## config.mk

```make
export PLATFORM = ihp-sg13g2
export DESIGN_NAME = dpll_freq_ctrl
export DESIGN_NICKNAME = d
export VERILOG_FILES = /design/src/rtl/dpll_freq_ctrl.sv
export SDC_FILE = /design/constraint.sdc
export NUM_CORES = 1
export LEC_CHECK = 0
export BUFFER_PORTS_ARGS = -buffer_cell sg13g2_buf_1
export CELL_PAD_IN_SITES_DETAIL_PLACEMENT = 1
export CELL_PAD_IN_SITES_GLOBAL_PLACEMENT = 1
export CORE_MARGIN = 30
export CORE_UTILIZATION = 44
export DETAILED_ROUTE_END_ITERATION = 16
export PLACE_DENSITY = 0.83
export RECOVER_POWER = 50
export SYNTH_ARGS = -nofsm -noshare
export SYNTH_HDL_FRONTEND = slang
export SYNTH_SLANG_ARGS = --single-unit
```

## constraint.sdc

```tcl
create_clock -name wb_clk_i -period 2 [get_ports wb_clk_i]
set_input_delay 0.3 -clock wb_clk_i [delete_from_list [all_inputs] [get_ports wb_clk_i]]
set_output_delay 0.3 -clock wb_clk_i [all_outputs]
set_load 0.01 [all_outputs]
```

## src/rtl/dpll_freq_ctrl.sv

```systemverilog
// DPLL retune sequencer: applies a requested select, waits for settling, then qualifies
// and monitors lock by counting synchronised fout edges over fixed windows.
module dpll_freq_ctrl #(
  parameter int SETTLE_CYCLES = 2000,
  parameter int WINDOW_CYCLES = 1024,
  parameter int EXP_CNT_0     = 64,
  parameter int EXP_CNT_1     = 128,
  parameter int EXP_CNT_2     = 192,
  parameter int EXP_CNT_3     = 256,
  parameter int TOL           = 2,
  parameter int LOCK_WINDOWS  = 2,
  parameter int MAX_RETRY     = 3
) (
  input  logic       wb_clk_i,
  input  logic       wb_rst_i,
  input  logic       req_valid,
  input  logic [1:0] req_sel,
  output logic       req_ready,
  input  logic       fout_i,
  output logic [1:0] freq_select,
  output logic [1:0] cur_sel,
  output logic       busy,
  output logic       locked,
  output logic       fail,
  output logic       lost_lock
);

  localparam int SW = $clog2(SETTLE_CYCLES + 1);
  localparam int WW = $clog2(WINDOW_CYCLES + 1);
  localparam int MW = $clog2(LOCK_WINDOWS + 1);
  localparam int RW = $clog2(MAX_RETRY + 1);
  localparam logic [SW-1:0] SETTLE_LAST = SW'(SETTLE_CYCLES - 1);
  localparam logic [WW-1:0] WINDOW_LAST = WW'(WINDOW_CYCLES - 1);
  localparam logic [MW-1:0] LOCK_N      = MW'(LOCK_WINDOWS);
  localparam logic [RW-1:0] RETRY_N     = RW'(MAX_RETRY);
  localparam logic [16:0]   TOL_V       = 17'(TOL);
  localparam int EXP_CNT [4] = '{EXP_CNT_0, EXP_CNT_1, EXP_CNT_2, EXP_CNT_3};

  typedef enum logic [2:0] {
    S_IDLE, S_APPLY, S_SETTLE, S_MEASURE, S_LOCKED, S_FAIL
  } state_t;

  state_t          state_reg, state_next;
  logic [1:0]      freq_select_reg, freq_select_next;
  logic [1:0]      cur_sel_reg, cur_sel_next;
  logic            locked_reg, locked_next;
  logic            fail_reg, fail_next;
  logic            lost_lock_reg, lost_lock_next;
  logic [SW-1:0]   settle_cnt_reg, settle_cnt_next;
  logic [WW-1:0]   win_cnt_reg, win_cnt_next;
  logic [15:0]     edge_cnt_reg, edge_cnt_next;
  logic [MW-1:0]   match_cnt_reg, match_cnt_next;
  logic [RW-1:0]   retry_cnt_reg, retry_cnt_next;
  logic [1:0]      sync_reg;
  logic            prev_reg;

  logic [15:0]     exp_tbl [4];
  logic            fout_edge;
  logic            accept;
  logic            win_last;
  logic            win_match;
  logic [15:0]     cnt_total;
  logic [16:0]     diff;
  logic [16:0]     abs_diff;
  logic [MW-1:0]   match_inc;
  logic [RW-1:0]   retry_inc;

  genvar gi;
  generate
    for (gi = 0; gi < 4; gi++) begin : g_exp
      assign exp_tbl[gi] = 16'(EXP_CNT[gi]);
    end
  endgenerate

  assign fout_edge = sync_reg[1] & ~prev_reg;
  assign req_ready = (state_reg == S_IDLE) || (state_reg == S_LOCKED) || (state_reg == S_FAIL);
  assign busy      = ~req_ready;
  assign accept    = req_valid & req_ready;
  assign win_last  = (win_cnt_reg == WINDOW_LAST);
  assign match_inc = match_cnt_reg + MW'(1);
  assign retry_inc = retry_cnt_reg + RW'(1);

  // Window count includes an edge landing on the final window cycle; saturates at all-ones.
  assign cnt_total = (fout_edge && edge_cnt_reg != 16'hFFFF) ? edge_cnt_reg + 16'd1 : edge_cnt_reg;
  assign diff      = {1'b0, cnt_total} - {1'b0, exp_tbl[cur_sel_reg]};
  assign abs_diff  = diff[16] ? (~diff + 17'd1) : diff;
  assign win_match = (cnt_total != 16'hFFFF) && (abs_diff <= TOL_V);

  always_ff @(posedge wb_clk_i or posedge wb_rst_i) begin
    if (wb_rst_i) state_reg <= S_IDLE;
    else          state_reg <= state_next;
  end

  always_comb begin
    state_next       = state_reg;
    freq_select_next = freq_select_reg;
    cur_sel_next     = cur_sel_reg;
    locked_next      = locked_reg;
    fail_next        = fail_reg;
    lost_lock_next   = 1'b0;
    settle_cnt_next  = settle_cnt_reg;
    win_cnt_next     = win_cnt_reg;
    edge_cnt_next    = edge_cnt_reg;
    match_cnt_next   = match_cnt_reg;
    retry_cnt_next   = retry_cnt_reg;
    case (state_reg)
      S_IDLE: begin
        if (accept) begin
          cur_sel_next = req_sel;
          state_next   = S_APPLY;
        end
      end
      S_APPLY: begin
        freq_select_next = cur_sel_reg;
        settle_cnt_next  = '0;
        win_cnt_next     = '0;
        edge_cnt_next    = '0;
        match_cnt_next   = '0;
        retry_cnt_next   = '0;
        state_next       = S_SETTLE;
      end
      S_SETTLE: begin
        edge_cnt_next = '0;
        win_cnt_next  = '0;
        if (settle_cnt_reg == SETTLE_LAST) state_next = S_MEASURE;
        else settle_cnt_next = settle_cnt_reg + SW'(1);
      end
      S_MEASURE: begin
        if (win_last) begin
          win_cnt_next  = '0;
          edge_cnt_next = '0;
          if (win_match) begin
            match_cnt_next = match_inc;
            if (match_inc == LOCK_N) begin
              locked_next = 1'b1;
              state_next  = S_LOCKED;
            end
          end else begin
            match_cnt_next  = '0;
            retry_cnt_next  = retry_inc;
            settle_cnt_next = '0;
            if (retry_inc == RETRY_N) begin
              fail_next  = 1'b1;
              state_next = S_FAIL;
            end else begin
              state_next = S_SETTLE;
            end
          end
        end else begin
          win_cnt_next  = win_cnt_reg + WW'(1);
          edge_cnt_next = cnt_total;
        end
      end
      S_LOCKED: begin
        // A new request wins over whatever the closing window says.
        if (accept) begin
          locked_next  = 1'b0;
          cur_sel_next = req_sel;
          state_next   = S_APPLY;
        end else if (win_last) begin
          win_cnt_next  = '0;
          edge_cnt_next = '0;
          if (!win_match) begin
            locked_next     = 1'b0;
            lost_lock_next  = 1'b1;
            retry_cnt_next  = '0;
            match_cnt_next  = '0;
            settle_cnt_next = '0;
            state_next      = S_SETTLE;
          end
        end else begin
          win_cnt_next  = win_cnt_reg + WW'(1);
          edge_cnt_next = cnt_total;
        end
      end
      S_FAIL: begin
        if (accept) begin
          fail_next    = 1'b0;
          cur_sel_next = req_sel;
          state_next   = S_APPLY;
        end
      end
      default: state_next = S_IDLE;
    endcase
  end

  always_ff @(posedge wb_clk_i or posedge wb_rst_i) begin
    if (wb_rst_i) begin
      freq_select_reg <= '0;
      cur_sel_reg     <= '0;
      locked_reg      <= 1'b0;
      fail_reg        <= 1'b0;
      lost_lock_reg   <= 1'b0;
      settle_cnt_reg  <= '0;
      win_cnt_reg     <= '0;
      edge_cnt_reg    <= '0;
      match_cnt_reg   <= '0;
      retry_cnt_reg   <= '0;
      sync_reg        <= '0;
      prev_reg        <= 1'b0;
    end else begin
      freq_select_reg <= freq_select_next;
      cur_sel_reg     <= cur_sel_next;
      locked_reg      <= locked_next;
      fail_reg        <= fail_next;
      lost_lock_reg   <= lost_lock_next;
      settle_cnt_reg  <= settle_cnt_next;
      win_cnt_reg     <= win_cnt_next;
      edge_cnt_reg    <= edge_cnt_next;
      match_cnt_reg   <= match_cnt_next;
      retry_cnt_reg   <= retry_cnt_next;
      sync_reg        <= {sync_reg[0], fout_i};
      prev_reg        <= sync_reg[1];
    end
  end

  assign freq_select = freq_select_reg;
  assign cur_sel     = cur_sel_reg;
  assign locked      = locked_reg;
  assign fail        = fail_reg;
  assign lost_lock   = lost_lock_reg;

endmodule
```

* Word level (Yosys, flattened, before mapping) *
Index checks and enable logic that the tools add are counted.

cells by class
  add/sub/neg operators = 7
  $lt $le $gt $ge = 2
  equal/unequal tests = 26
  multiplexer cells = 51
  bitwise operators = 6
  reductions and logical operators = 21

operator list
  kind                     number
  $mux W16                 5
  $mux W11                 6
  $pmux W16 S3             1
  $pmux W11 S4             1
  $pmux W11 S3             1
  $bmux W16 S2             1
  $ne A16 B16 Y1 const B   2
  $mux W3                  9
  $add A11 B1 Y11 const B  2
  $ne A2 B2 Y1 const B     11
  $reduce_and A6 Y1        3
  $add A17 B1 Y17 const B  1
  $le A17 B2 Y1 const B    1
  $mux W17                 1
  $not A17 Y17             1
  $sub A16 B16 Y17         1
  $add A16 B1 Y16 const B  1
  $pmux W3 S5              1
  $mux W1                  14
  $mux W2                  7
  $pmux W2 S3              2
  $eq A11 B10 Y1 const B   1
  $eq A11 B11 Y1 const B   1
  $reduce_and A5 Y1        2
  22 further kinds         37

storage, ports and cells
  register bits = 55
  input port bits = 6
  output and inout bits = 9
  logic and storage cells = 126

* Logic depth before layout (Yosys ltp) *
Gate-level depths: netlist of the first run.

  depth after elaboration = 14
  mapped depth = 14
  depth with buffers taken out = 10

* Worst setup path after synthesis of the first run *
OpenSTA, ideal clock, no wires.

  path kind = flip-flop to flip-flop
  from = reg edge_cnt_reg[5]
  to = reg settle_cnt_reg[0]
  setup time = 0.126 ns
  arrival time = 1.806 ns
  data required time = 1.874 ns
  path slack = 0.068 ns
  cell stages (with the launch flop) = 15
  buffers on the path = 4
  period minus slack after synthesis = 1.932 ns
  cells stage by stage = dfrbpq_1 -> buf_8 -> and4_1 -> nand4_1 -> buf_2 -> nor3_2 -> buf_4 -> xnor2_1 -> xnor2_1 -> mux2_1 -> nor4_2 -> o21ai_1 -> nor2b_1 -> buf_8 -> o21ai_1

between the ends
  word-level cells in the longest chain between the ends = 13
  elaborated cells between the ends (all ways) = 15
  those cells by class = 3 x add/sub; 1 x order compare; 2 x eq/ne; 6 x mux; 1 x bitwise; 2 x reduce/logical

RTL lines
  element                                                  line  RTL
  start: declaration                                       51    logic [15:0] edge_cnt_reg, edge_cnt_next;
  start signal: assignment                                 209   edge_cnt_reg <= edge_cnt_next;
  branches (longest 2 deep; another with $add A16 B1 Y16)  n/a
  $mux W16 (*)                                             84    assign cnt_total = (fout_edge && edge_cnt_reg != 16'hFFFF) ? edge_cnt_reg + 16'd1 : edge_cnt_reg;
  $sub A16 B16 Y17                                         85    assign diff = {1'b0, cnt_total} - {1'b0, exp_tbl[cur_sel_reg]};
  $not A17 Y17                                             86    assign abs_diff = diff[16] ? (~diff + 17'd1) : diff;
  $add A17 B1 Y17                                          86
  $mux W17                                                 86
  $le A17 B2 Y1                                            87    assign win_match = (cnt_total != 16'hFFFF) && (abs_diff <= TOL_V);
  $logic_and A1 B1 Y1 (*)                                  87
  $mux W11 (*) (2 in a row)                                n/a
  $mux W11                                                 n/a
  $pmux W11 S4 (*)                                         n/a
  end signal: assignment                                   207   settle_cnt_reg <= settle_cnt_next;
  end: declaration                                         49    logic [SW-1:0] settle_cnt_reg, settle_cnt_next;

Every way passes the cells marked *. The select of a mux whose other input is x is not followed.
A chain may end at the register's enable or synchronous reset.

* Final worst setup path of the first run *
  from = reg edge_cnt_reg[3]
  to = reg settle_cnt_reg[9]

The elaborated chain is that of the path after synthesis.

==> results of run 1 <==
[per-stage QoR]
| stage | utilization, % | instances | setup slack, ns | setup TNS [ns] | area, µm² |
|---|---|---|---|---|---|
| after floorplan | - | 451 | 0.0679 | 0 | 6520 |
| after global placement | 46.4 | 508 | 0.0337 | 0 | 6810 |
| after detailed placement | 46.4 | 508 | -0.0604 | -0.531 | 6810 |
| after CTS | 48.1 | 530 | 0.00171 | 0 | 7060 |
| after global routing | 48.6 | 534 | -0.283 | -4.52 | 7140 |
| final | 48.6 | 534 | -0.0778 | -0.958 | 7140 |
[worst max-delay path, delay by kind of cell, from the launching register on]
| kind | cells | cell delay (ns) |
|---|---|---|
| buffers and inverters | 2 | 0.22 |
| and+or+nand+nor | 5 | 0.83 |
| xor gates and xnor gates | 2 | 0.27 |
| muxes | 1 | 0.19 |
| DFF | 1 | 0.21 |
| AOI/OAI and AO/OA | 2 | 0.23 |
[cell type report]
| class | instances | area (µm²) | share of cell area (%) |
|---|---|---|---|
| Multi-Input combinational cell | 339 | 3340 | 46.7 |
| Inverter | 24 | 131 | 1.83 |
| Sequential cell | 55 | 2700 | 37.9 |
| Clock buffer | 9 | 131 | 1.83 |
| Clock inverter | 1 | 5.44 | 0.0763 |
| Timing Repair Buffer | 106 | 831 | 11.6 |
[worst min-delay path by stage]
stage	slack [ns]	end	from	cells after the start
finish	0.14	sync_reg[0]	fout_i	1
global route	0.11	sync_reg[0]	fout_i	1
CTS	0.12	sync_reg[0]	fout_i	1
detailed placement	0.19	sync_reg[1]	sync_reg[0]	0
floorplan	0.18	sync_reg[1]	sync_reg[0]	0
global placement	0.19	sync_reg[1]	sync_reg[0]	0
[metal layers]
metal	global-route usage [%]	vias to the layer above	routed length, µm
Metal1	-	1765	-
Metal2	16.5	1664	8270
Metal3	7.69	109	5250
Metal4	0.266	0	711
Metal5	0	-	0
[where the power goes]
group          switching, mW  total [mW]  internal [mW]
registers              0.122        1.84           1.72
clock network          0.236       0.404          0.168
logic                  0.838        1.40          0.563
total                   1.20        3.65           2.45
[cell families (layout without fill, tap and decap cells)]
logic type	after synthesis	after routing
DFF	55	55
muxes	8	8
AOI/OAI and AO/OA	116	116
and+or+nand+nor	196	196
xor gates and xnor gates	19	19
buffers and inverters	57	140
[placed cells by master (no fill, tap or decap), types with 3 or more instances in the layout]
cell | netlist | layout
a21o_1 | 9 | 9
a21oi_1 | 41 | 38
a21oi_2 | 1 | 4
a221oi_1 | 5 | 5
a22oi_1 | 6 | 6
and2_1 | 10 | 10
and3_1 | 3 | 3
and4_1 | 7 | 7
buf_1 | 19 | 96
buf_2 | 3 | 7
buf_4 | 4 | 9
buf_8 | 7 | 3
dfrbpq_1 | 55 | 50
dfrbpq_2 | 0 | 5
inv_1 | 24 | 25
mux2_1 | 8 | 8
nand2_1 | 39 | 39
nand2b_1 | 13 | 13
nand3_1 | 16 | 16
nand4_1 | 14 | 14
nor2_1 | 49 | 49
nor2b_1 | 8 | 7
nor3_1 | 16 | 15
nor3_2 | 4 | 5
nor4_1 | 4 | 4
o21ai_1 | 54 | 54
or2_1 | 8 | 8
xnor2_1 | 12 | 12
xor2_1 | 7 | 7
[what timing repair did]
item / in CTS / in global routing
setup endpoints to repair: 16 / 21
pin swaps: 15 / 13
setup buffers: 13 / 6
endpoints found under the hold margin: 0 / 0
gates resized for setup: 9 / 8
==> summary.txt, run 1 <==
status -> finished with violations
DRT antenna net count -> 0
Worst VDD drop -> 10.8 mV
Syn Area/Cell -> 14.5 µm²
CTS sink cnt -> 55
Setup CP Type -> register to register
ant diodes -> 0
Final Power -> 3.65 mW
Worst R2R End -> settle_cnt_reg[9]
cell area after synthesis -> 6520 µm²
Critical Path Start Type -> register
Worst Hold Class -> input port to register
core box area -> 14,700 µm²
Die Span X -> 182 µm
Required @ worst endpoint -> 2.10 ns
Filler cells -> 1,082
top cell type's share of synthesized area -> 41.3%
CTS tree -> done
Area Overhead vs Synth -> 9.43%
RSZ-0062 raised after global routing -> true
slowest CP cell -> dfrbpq_1
Compound-Gate Fraction of Synth Area -> 17.3%
final worst slack -> -0.0778 ns
PortBufs -> 14
critical path endpoint -> settle_cnt_reg[9]
Mapped Nets -> 457
DRC -> 0
Max-Cap Viols -> 0
fmax -> 481 MHz
Commonest cells post-synth -> dfrbpq_1, o21ai_1, nor2_1, a21oi_1, nand2_1
XOR/XNOR share of the synthesized area -> 4.23%
Crit. Startpoint -> edge_cnt_reg[3]
endpoints failing setup -> 18
most frequent cell on the critical path -> xnor2_1
number of well taps -> 0
grt ovf -> 0
# hold bufs at CTS -> 0
crit end category -> register
first-pass GRT wire length -> 23,100 µm
YS warnings -> 1
Clock Root Buffer -> buf_4
Seq cells post-synth -> 55
Synth cell types -> 31
Main synth FF type -> dfrbpq_1
GRT Total Usage -> 5.87%
CTS H-tree lvls -> 3
Yosys top cell by area -> dfrbpq_1
die area -> 33,000 µm²
Fin. Hold Viols -> 0
vias in the first global route -> 3,644
via count -> 3,538
R2R setup slack -> -0.08 ns
clock-pin slew on the worst setup and hold paths -> 0.05 ns
simple-gate area share of the yosys netlist -> 27.0%
Max transition margin -> 84.3%
Tmin final -> 2.08 ns
GPL Wtd Cong -> 0.484
nets -> 541
routed wire length -> 14,200 µm
pwr/cell area -> 511 nW/µm²
worst reg-to-reg path cell count -> 12
Arr. time, crit path -> 2.18 ns
DP HPWL -> 10,800 µm
slowest stage delay, CP -> 0.21 ns
worst slew pin tran -> 0.393 ns
initial antenna violation count -> 0
Starting Density -> 44.4%
# IOs -> 15
reg2reg start -> edge_cnt_reg[3]
max-slew violations -> 0
row cnt -> 32
DR pass1 iterations -> 4
cts bufs inserted -> 9
Bufs on Longest Clock Path -> 2
die height -> 182 µm
largest net degree at the start of global routing -> 9
sequential fraction of the synthesis area -> 41.3%
max-fanout violation count -> 0
most numerous cell in the Yosys netlist -> dfrbpq_1
Iteration-0 DRC Markers -> 148
WL/cell -> 26.7 µm
hold slack -> 0.137 ns
largest family of logic cells by synthesized area -> simple AND/OR/NAND/NOR gates
Worst-Skew Late Latency -> 0.24 ns
share of cells above drive strength 1 -> 6.55%
Leak -> 439 nW
crit-path max FO -> 5
crit share post-route -> 104%
DR vias/cell -> 6.63
crit-path cells -> and4_1, nand4_1, buf_1, nor3_2, xnor2_1, xnor2_1, mux2_1, nor4_2, o21ai_1, nor2b_2, buf_8, a22oi_1
mux share of post-synthesis cell area -> 2.23%
clk_skew -> 0.00852 ns
max FFs per register -> 16
synthesized netlist cell count -> 451
top post-synthesis cells by area -> dfrbpq_1, o21ai_1, a21oi_1
violated checks -> negative setup slack
No activity file was read; power rests on OpenSTA's default activity.
==> run 2, diff against run 1 <==
CELL_PAD_IN_SITES_GLOBAL_PLACEMENT = 2   (was 1)
CORE_UTILIZATION = 37   (was 44)
PLACE_DENSITY = 0.84   (was 0.83)
==> summary.txt, run 2 (same netlist as run 1, synthesis figures left out) <==
GPL Wtd Cong -> 0.467 (-3.5%)
area of placed instances -> 6820 µm² (+0.13%)
Iteration-0 DRC Markers -> 176 (+19%)
ant diodes -> 0 (unchanged)
commonest non-fill, non-tap cell in the layout -> buf_1
Core Util, Final -> 40.8% (-7.8 points)
fmax -> 489 MHz (+1.6%)
status -> finished with violations
share of cells above drive strength 1 -> 7.29% (+0.74 points)
Clock Root Buffer -> buf_4
Worst-Skew Late Latency -> 0.24 ns (about the same)
hold path start -> fout_i
die height -> 193 µm (+6.1%)
max FFs per register -> 16 (unchanged)
most frequent cells in the layout -> buf_1, o21ai_1, dfrbpq_1, nor2_1, a21oi_1
Critical Path Start Type -> register
Metal2 wire length -> 8240 µm (-0.35%)
largest net degree at the start of global routing -> 9 (unchanged)
DR pass1 iterations -> 4 (unchanged)
Max-Cap Viols -> 0 (unchanged)
Worst VDD drop -> 8.19 mV (-25%)
GRT Total Usage -> 4.97% (-0.90 points)
max-fanout violation count -> 0 (unchanged)
CTS H-tree lvls -> 3 (unchanged)
crit-path cells -> and4_1, and3_1, buf_1, buf_1, nor2_2, buf_1, a21o_1, a221oi_1, o21ai_1, nor4_2, o21ai_1, nor2b_2, buf_2, o21ai_1
Required @ worst endpoint -> 2.11 ns (about the same)
Area Overhead vs Synth -> 9.62%
max-slew violations -> 0 (unchanged)
CTS tree -> done
row cnt -> 35 (+9.4%)
reg2reg start -> edge_cnt_reg[0]
Arr. time, crit path -> 2.15 ns (-0.03 ns)
slowest stage delay, CP -> 0.21 ns (about the same)
Crit. Startpoint -> edge_cnt_reg[0]
grt ovf -> 0 (unchanged)
WL/cell -> 25.5 µm (-4.3%)
pwr/cell area -> 499 nW/µm² (-2.3%)
DP HPWL -> 10,500 µm (-2.3%)
endpoints failing setup -> 11 (-7)
crit end category -> register
PortBufs -> 14 (unchanged)
RSZ-0062 raised after global routing -> true
Final Instance Area -> 7150 µm² (+0.18%)
violated checks -> negative setup slack
Fin. Hold Viols -> 0 (unchanged)
worst slew pin tran -> 0.396 ns (+0.00225 ns)
DRC -> 0 (unchanged)
vias in the first global route -> 3,558 (-2.4%)
core box area -> 17,500 µm² (+19%)
Top Family by Delay on Critical Path -> simple AND/OR/NAND/NOR gates
routed wire length -> 13,700 µm (-4.1%)
CTS sink cnt -> 55 (unchanged)
crit share post-route -> 102% (-1.6 points)
first-pass GRT wire length -> 21,900 µm (-5.0%)
Tmin final -> 2.05 ns (-0.0325 ns)
nets -> 542 (+0.18%)
clock-pin slew on the worst setup and hold paths -> 0.05 ns (about the same)
Starting Density -> 37.2% (-7.2 points)
final worst slack -> -0.0454 ns (+0.0325 ns)
Metal3 Wirelength -> 5220 µm (-0.59%)
crit-path max FO -> 4 (-1)
via count -> 3,426 (-3.2%)
Max transition margin -> 84.2% (-0.090 points)
Bufs on Longest Clock Path -> 2 (unchanged)
die area -> 37,200 µm² (+12%)
Die Span X -> 193 µm (+6.1%)
initial antenna violation count -> 0 (unchanged)
Metal4 routed WL -> 187 µm (-74%)
DR vias/cell -> 6.40 (-3.3%)
Buf+Inv Stages, Crit Path -> 4 (+2)
Setup CP Type -> register to register
Leak -> 620 nW (+41%)
slowest CP cell -> dfrbpq_2
# IOs -> 15 (unchanged)
DRT antenna net count -> 0 (unchanged)
number of well taps -> 0 (unchanged)
Filler cells -> 1,301 (+20%)
Worst Hold Class -> input port to register
cts bufs inserted -> 9 (unchanged)
clk_skew -> 0.00617 ns (-0.00235 ns)
==> run 2: cell types whose count changed in the layout (fill, tap and decap cells not counted), sizes merged <==
cell  change
buf       +1
==> run 2: repair_timing <==
action / in CTS / in global routing
pin swaps: 8 / 11
hold buffers: 0 / 0
gates resized for setup: 6 / 13
setup buffers: 6 / 11
endpoints found under the setup margin: 17 / 20
hold endpoints to repair: 0 / 0
==> run 2: path summary, 6_finish.rpt <==
| check | cells after the start | slack (ns) | endpoint |
|---|---|---|---|
| max | 14 | -0.05 | settle_cnt_reg[2] |
| min | 1 | 0.15 | sync_reg[0] |
| max reg2reg | 14 | -0.05 | settle_cnt_reg[2] |
| min reg2reg | 0 | 0.20 | sync_reg[1] |
| max in group asynchronous | 4 | 1.00 | settle_cnt_reg[3] |
| min in group asynchronous | 2 | 0.44 | cur_sel[1] |
==> run 2: layout make-up <==
cell class	instances	area, µm²	share of cell area (%)
clock buffer	9	131	1.83
clock inverter	1	5.44	0.0761
inverter	24	131	1.83
multi-input combinational	339	3350	46.9
sequential	55	2700	37.8
timing repair buffer	107	827	11.6
==> run 2: report_power, final <==
| group | switching, mW | total (mW) | internal (mW) |
|---|---|---|---|
| sequential | 0.110 | 1.83 | 1.72 |
| combinational | 0.817 | 1.34 | 0.518 |
| clock | 0.237 | 0.405 | 0.168 |
| total | 1.16 | 3.57 | 2.40 |
==> run 2: metrics by stage <==
stage	hold WS [ns]	power [mW]	instances	setup WS (ns)	TNS, ns
after floorplan	0.184	2.78	451	0.0679	0
after global placement	0.187	3.10	509	-0.0386	-0.378
after detailed placement	0.190	3.15	509	-0.0587	-0.673
after CTS	0.134	3.56	524	-0.00450	-0.00450
after global routing	0.126	3.78	535	-0.234	-3.54
final	0.146	3.57	535	-0.0454	-0.252
==> run 2: per-layer routing <==
metal   global-route usage [%]  up-vias  part of all wire, %
Metal5                       0        -                    0
Metal4                  0.0241        0                  1.4
Metal2                    13.6     1601                   60
Metal3                    6.99       45                   38
Metal1                       -     1780                    -
==> run 3, diff against run 2 <==
BUFFER_PORTS_ARGS = -buffer_cell sg13g2_buf_2   (was -buffer_cell sg13g2_buf_1)
==> summary.txt, run 3 (same netlist as run 1, synthesis figures left out) <==
status -> finished with violations
violated checks -> negative setup slack
Required @ worst endpoint -> 2.11 ns (about the same)
via count -> 3,423 (-0.088%)
DR pass1 iterations -> 4 (unchanged)
clk_skew -> 0.00953 ns (+0.00335 ns)
post-route insts no fill -> 533 (-0.37%)
Leak -> 621 nW (+0.12%)
crit end category -> register
PortBufs -> 14 (unchanged)
initial antenna violation count -> 0 (unchanged)
GRT Total Usage -> 5.14% (+0.17 points)
most frequent cells in the layout -> buf_1, o21ai_1, dfrbpq_1, nor2_1, nand2_1
Final Instance Area -> 7210 µm² (+0.84%)
Metal2 wire length -> 8230 µm (about the same)
area of placed instances -> 6860 µm² (+0.67%)
row cnt -> 35 (unchanged)
max FFs per register -> 16 (unchanged)
max-slew violations -> 0 (unchanged)
placed insts -> 512 (+0.59%)
commonest non-fill, non-tap cell in the layout -> buf_1
# IOs -> 15 (unchanged)
Metal4 routed WL -> 261 µm (+40%)
DP HPWL -> 10,600 µm (+0.78%)
nets -> 540 (-0.37%)
final worst slack -> -0.0761 ns (-0.0308 ns)
largest net degree at the start of global routing -> 9 (unchanged)
cts bufs inserted -> 9 (unchanged)
Bufs on Longest Clock Path -> 2 (unchanged)
RSZ-0062 raised after global routing -> true
Max transition margin -> 83.3% (-0.92 points)
Worst Hold Class -> input port to register
first-pass GRT wire length -> 22,300 µm (+1.6%)
share of cells above drive strength 1 -> 11.3% (+4.0 points)
Arr. time, crit path -> 2.19 ns (+0.04 ns)
die area -> 37,200 µm² (unchanged)
WL/cell -> 26.3 µm (+3.0%)
Die Span X -> 193 µm (unchanged)
endpoints failing setup -> 15 (+4)
max-fanout violation count -> 0 (unchanged)
Metal3 Wirelength -> 5510 µm (+5.6%)
Tmin final -> 2.08 ns (+0.0308 ns)
GPL Wtd Cong -> 0.467 (about the same)
CTS H-tree lvls -> 3 (unchanged)
Max-Cap Viols -> 0 (unchanged)
DRC -> 0 (unchanged)
vias in the first global route -> 3,522 (-1.0%)
fmax -> 482 MHz (-1.5%)
register area -> 2700 µm² (-0.13%)
crit-path max FO -> 8 (+4)
TNS Setup -> -0.580 ns (-0.328 ns)
hold slack -> 0.148 ns (+0.00219 ns)
Iteration-0 DRC Markers -> 215 (+22%)
Starting Density -> 37.2% (unchanged)
core box area -> 17,500 µm² (unchanged)
# hold bufs at CTS -> 0 (unchanged)
Area Overhead vs Synth -> 10.5%
Fin. Hold Viols -> 0 (unchanged)
ant diodes -> 0 (unchanged)
DR vias/cell -> 6.42 (+0.29%)
DRT antenna net count -> 0 (unchanged)
number of well taps -> 0 (unchanged)
clock-pin slew on the worst setup and hold paths -> 0.05 ns (about the same)
CTS tree -> done
Clock Root Buffer -> buf_4
Worst VDD drop -> 5.15 mV (-37%)
Setup CP Type -> register to register
worst slew pin tran -> 0.419 ns (+0.0231 ns)
grt ovf -> 0 (unchanged)
routed wire length -> 14,000 µm (+2.6%)
pwr/cell area -> 507 nW/µm² (+1.6%)
crit share post-route -> 104% (+1.5 points)
Filler cells -> 1,283 (-1.4%)
die height -> 193 µm (unchanged)
multi-input logic area -> 3390 µm² (+1.2%)
Critical Path Start Type -> register
Worst-Skew Late Latency -> 0.24 ns (about the same)
Core Util, Final -> 41.1% (+0.34 points)
CTS sink cnt -> 55 (unchanged)
run 3: cell count changes in the layout (fill, tap and decap cells not counted), moves of 2 or more:
cell / change
dfrbpq_2: -2
dfrbpq_1: +2
buf_2: +16
a21oi_2: +4
buf_1: -18
a21oi_1: -4
run 3: critical path, stage by stage (launching register included):
cell	delay (ns)
dfrbpq_1	0.20
nand4_1	0.21
nor3_2	0.15
buf_2	0.12
buf_1	0.08
nand4_1	0.12
nand4_1	0.10
xnor2_1	0.10
mux2_1	0.19
nor4_2	0.21
buf_4	0.19
buf_2	0.09
a22oi_1	0.05
nand2b_1	0.10
o21ai_1	0.04
run 3: metrics by stage:
| stage | total power, mW | setup slack, ns |
|---|---|---|
| 3_5_place_dp | 3.17 | -0.0668 |
| 5_1_grt | 3.88 | -0.190 |
| 2_1_floorplan | 2.78 | 0.0679 |
| 3_3_place_gp | 3.11 | -0.00174 |
| 6_report | 3.66 | -0.0761 |
| 4_1_cts | 3.62 | -0.0180 |
run 3: power by group:
part / switching, mW / internal (mW)
clock network: 0.246 / 0.168
registers: 0.121 / 1.72
logic: 0.826 / 0.577
total: 1.19 / 2.46
run 3: timing repair:
item,CTS,global route
pin swaps,16,5
gates resized for setup,17,12
setup buffers,10,1
endpoints found under the setup margin,17,20
run 3: final timing paths:
check,depth (start not counted),endpoint,from,slack (ns)
min,1,sync_reg[0],fout_i,0.15
max,14,match_cnt_reg[0],edge_cnt_reg[2],-0.08
max in group asynchronous,4,win_cnt_reg[6],wb_rst_i,1.04
min reg2reg,0,sync_reg[1],sync_reg[0],0.21
min in group asynchronous,2,match_cnt_reg[0],wb_rst_i,0.47
max reg2reg,14,match_cnt_reg[0],edge_cnt_reg[2],-0.08
run 3: per-layer routing:
metal | global-route usage (%) | part of all wire [%] | vias up
Metal3 | 7.38 | 39 | 60
Metal1 | - | - | 1767
Metal4 | 0.109 | 1.9 | 0
Metal2 | 13.8 | 59 | 1596
Metal5 | 0 | 0 | -
run 3: area by class of cell:
cell class / count / share of cell area (%)
Multi-Input combinational cell: 339 / 47.1
Sequential cell: 55 / 37.4
Timing Repair Buffer: 105 / 11.8
Clock buffer: 9 / 1.81
Inverter: 24 / 1.81
Clock inverter: 1 / 0.0755
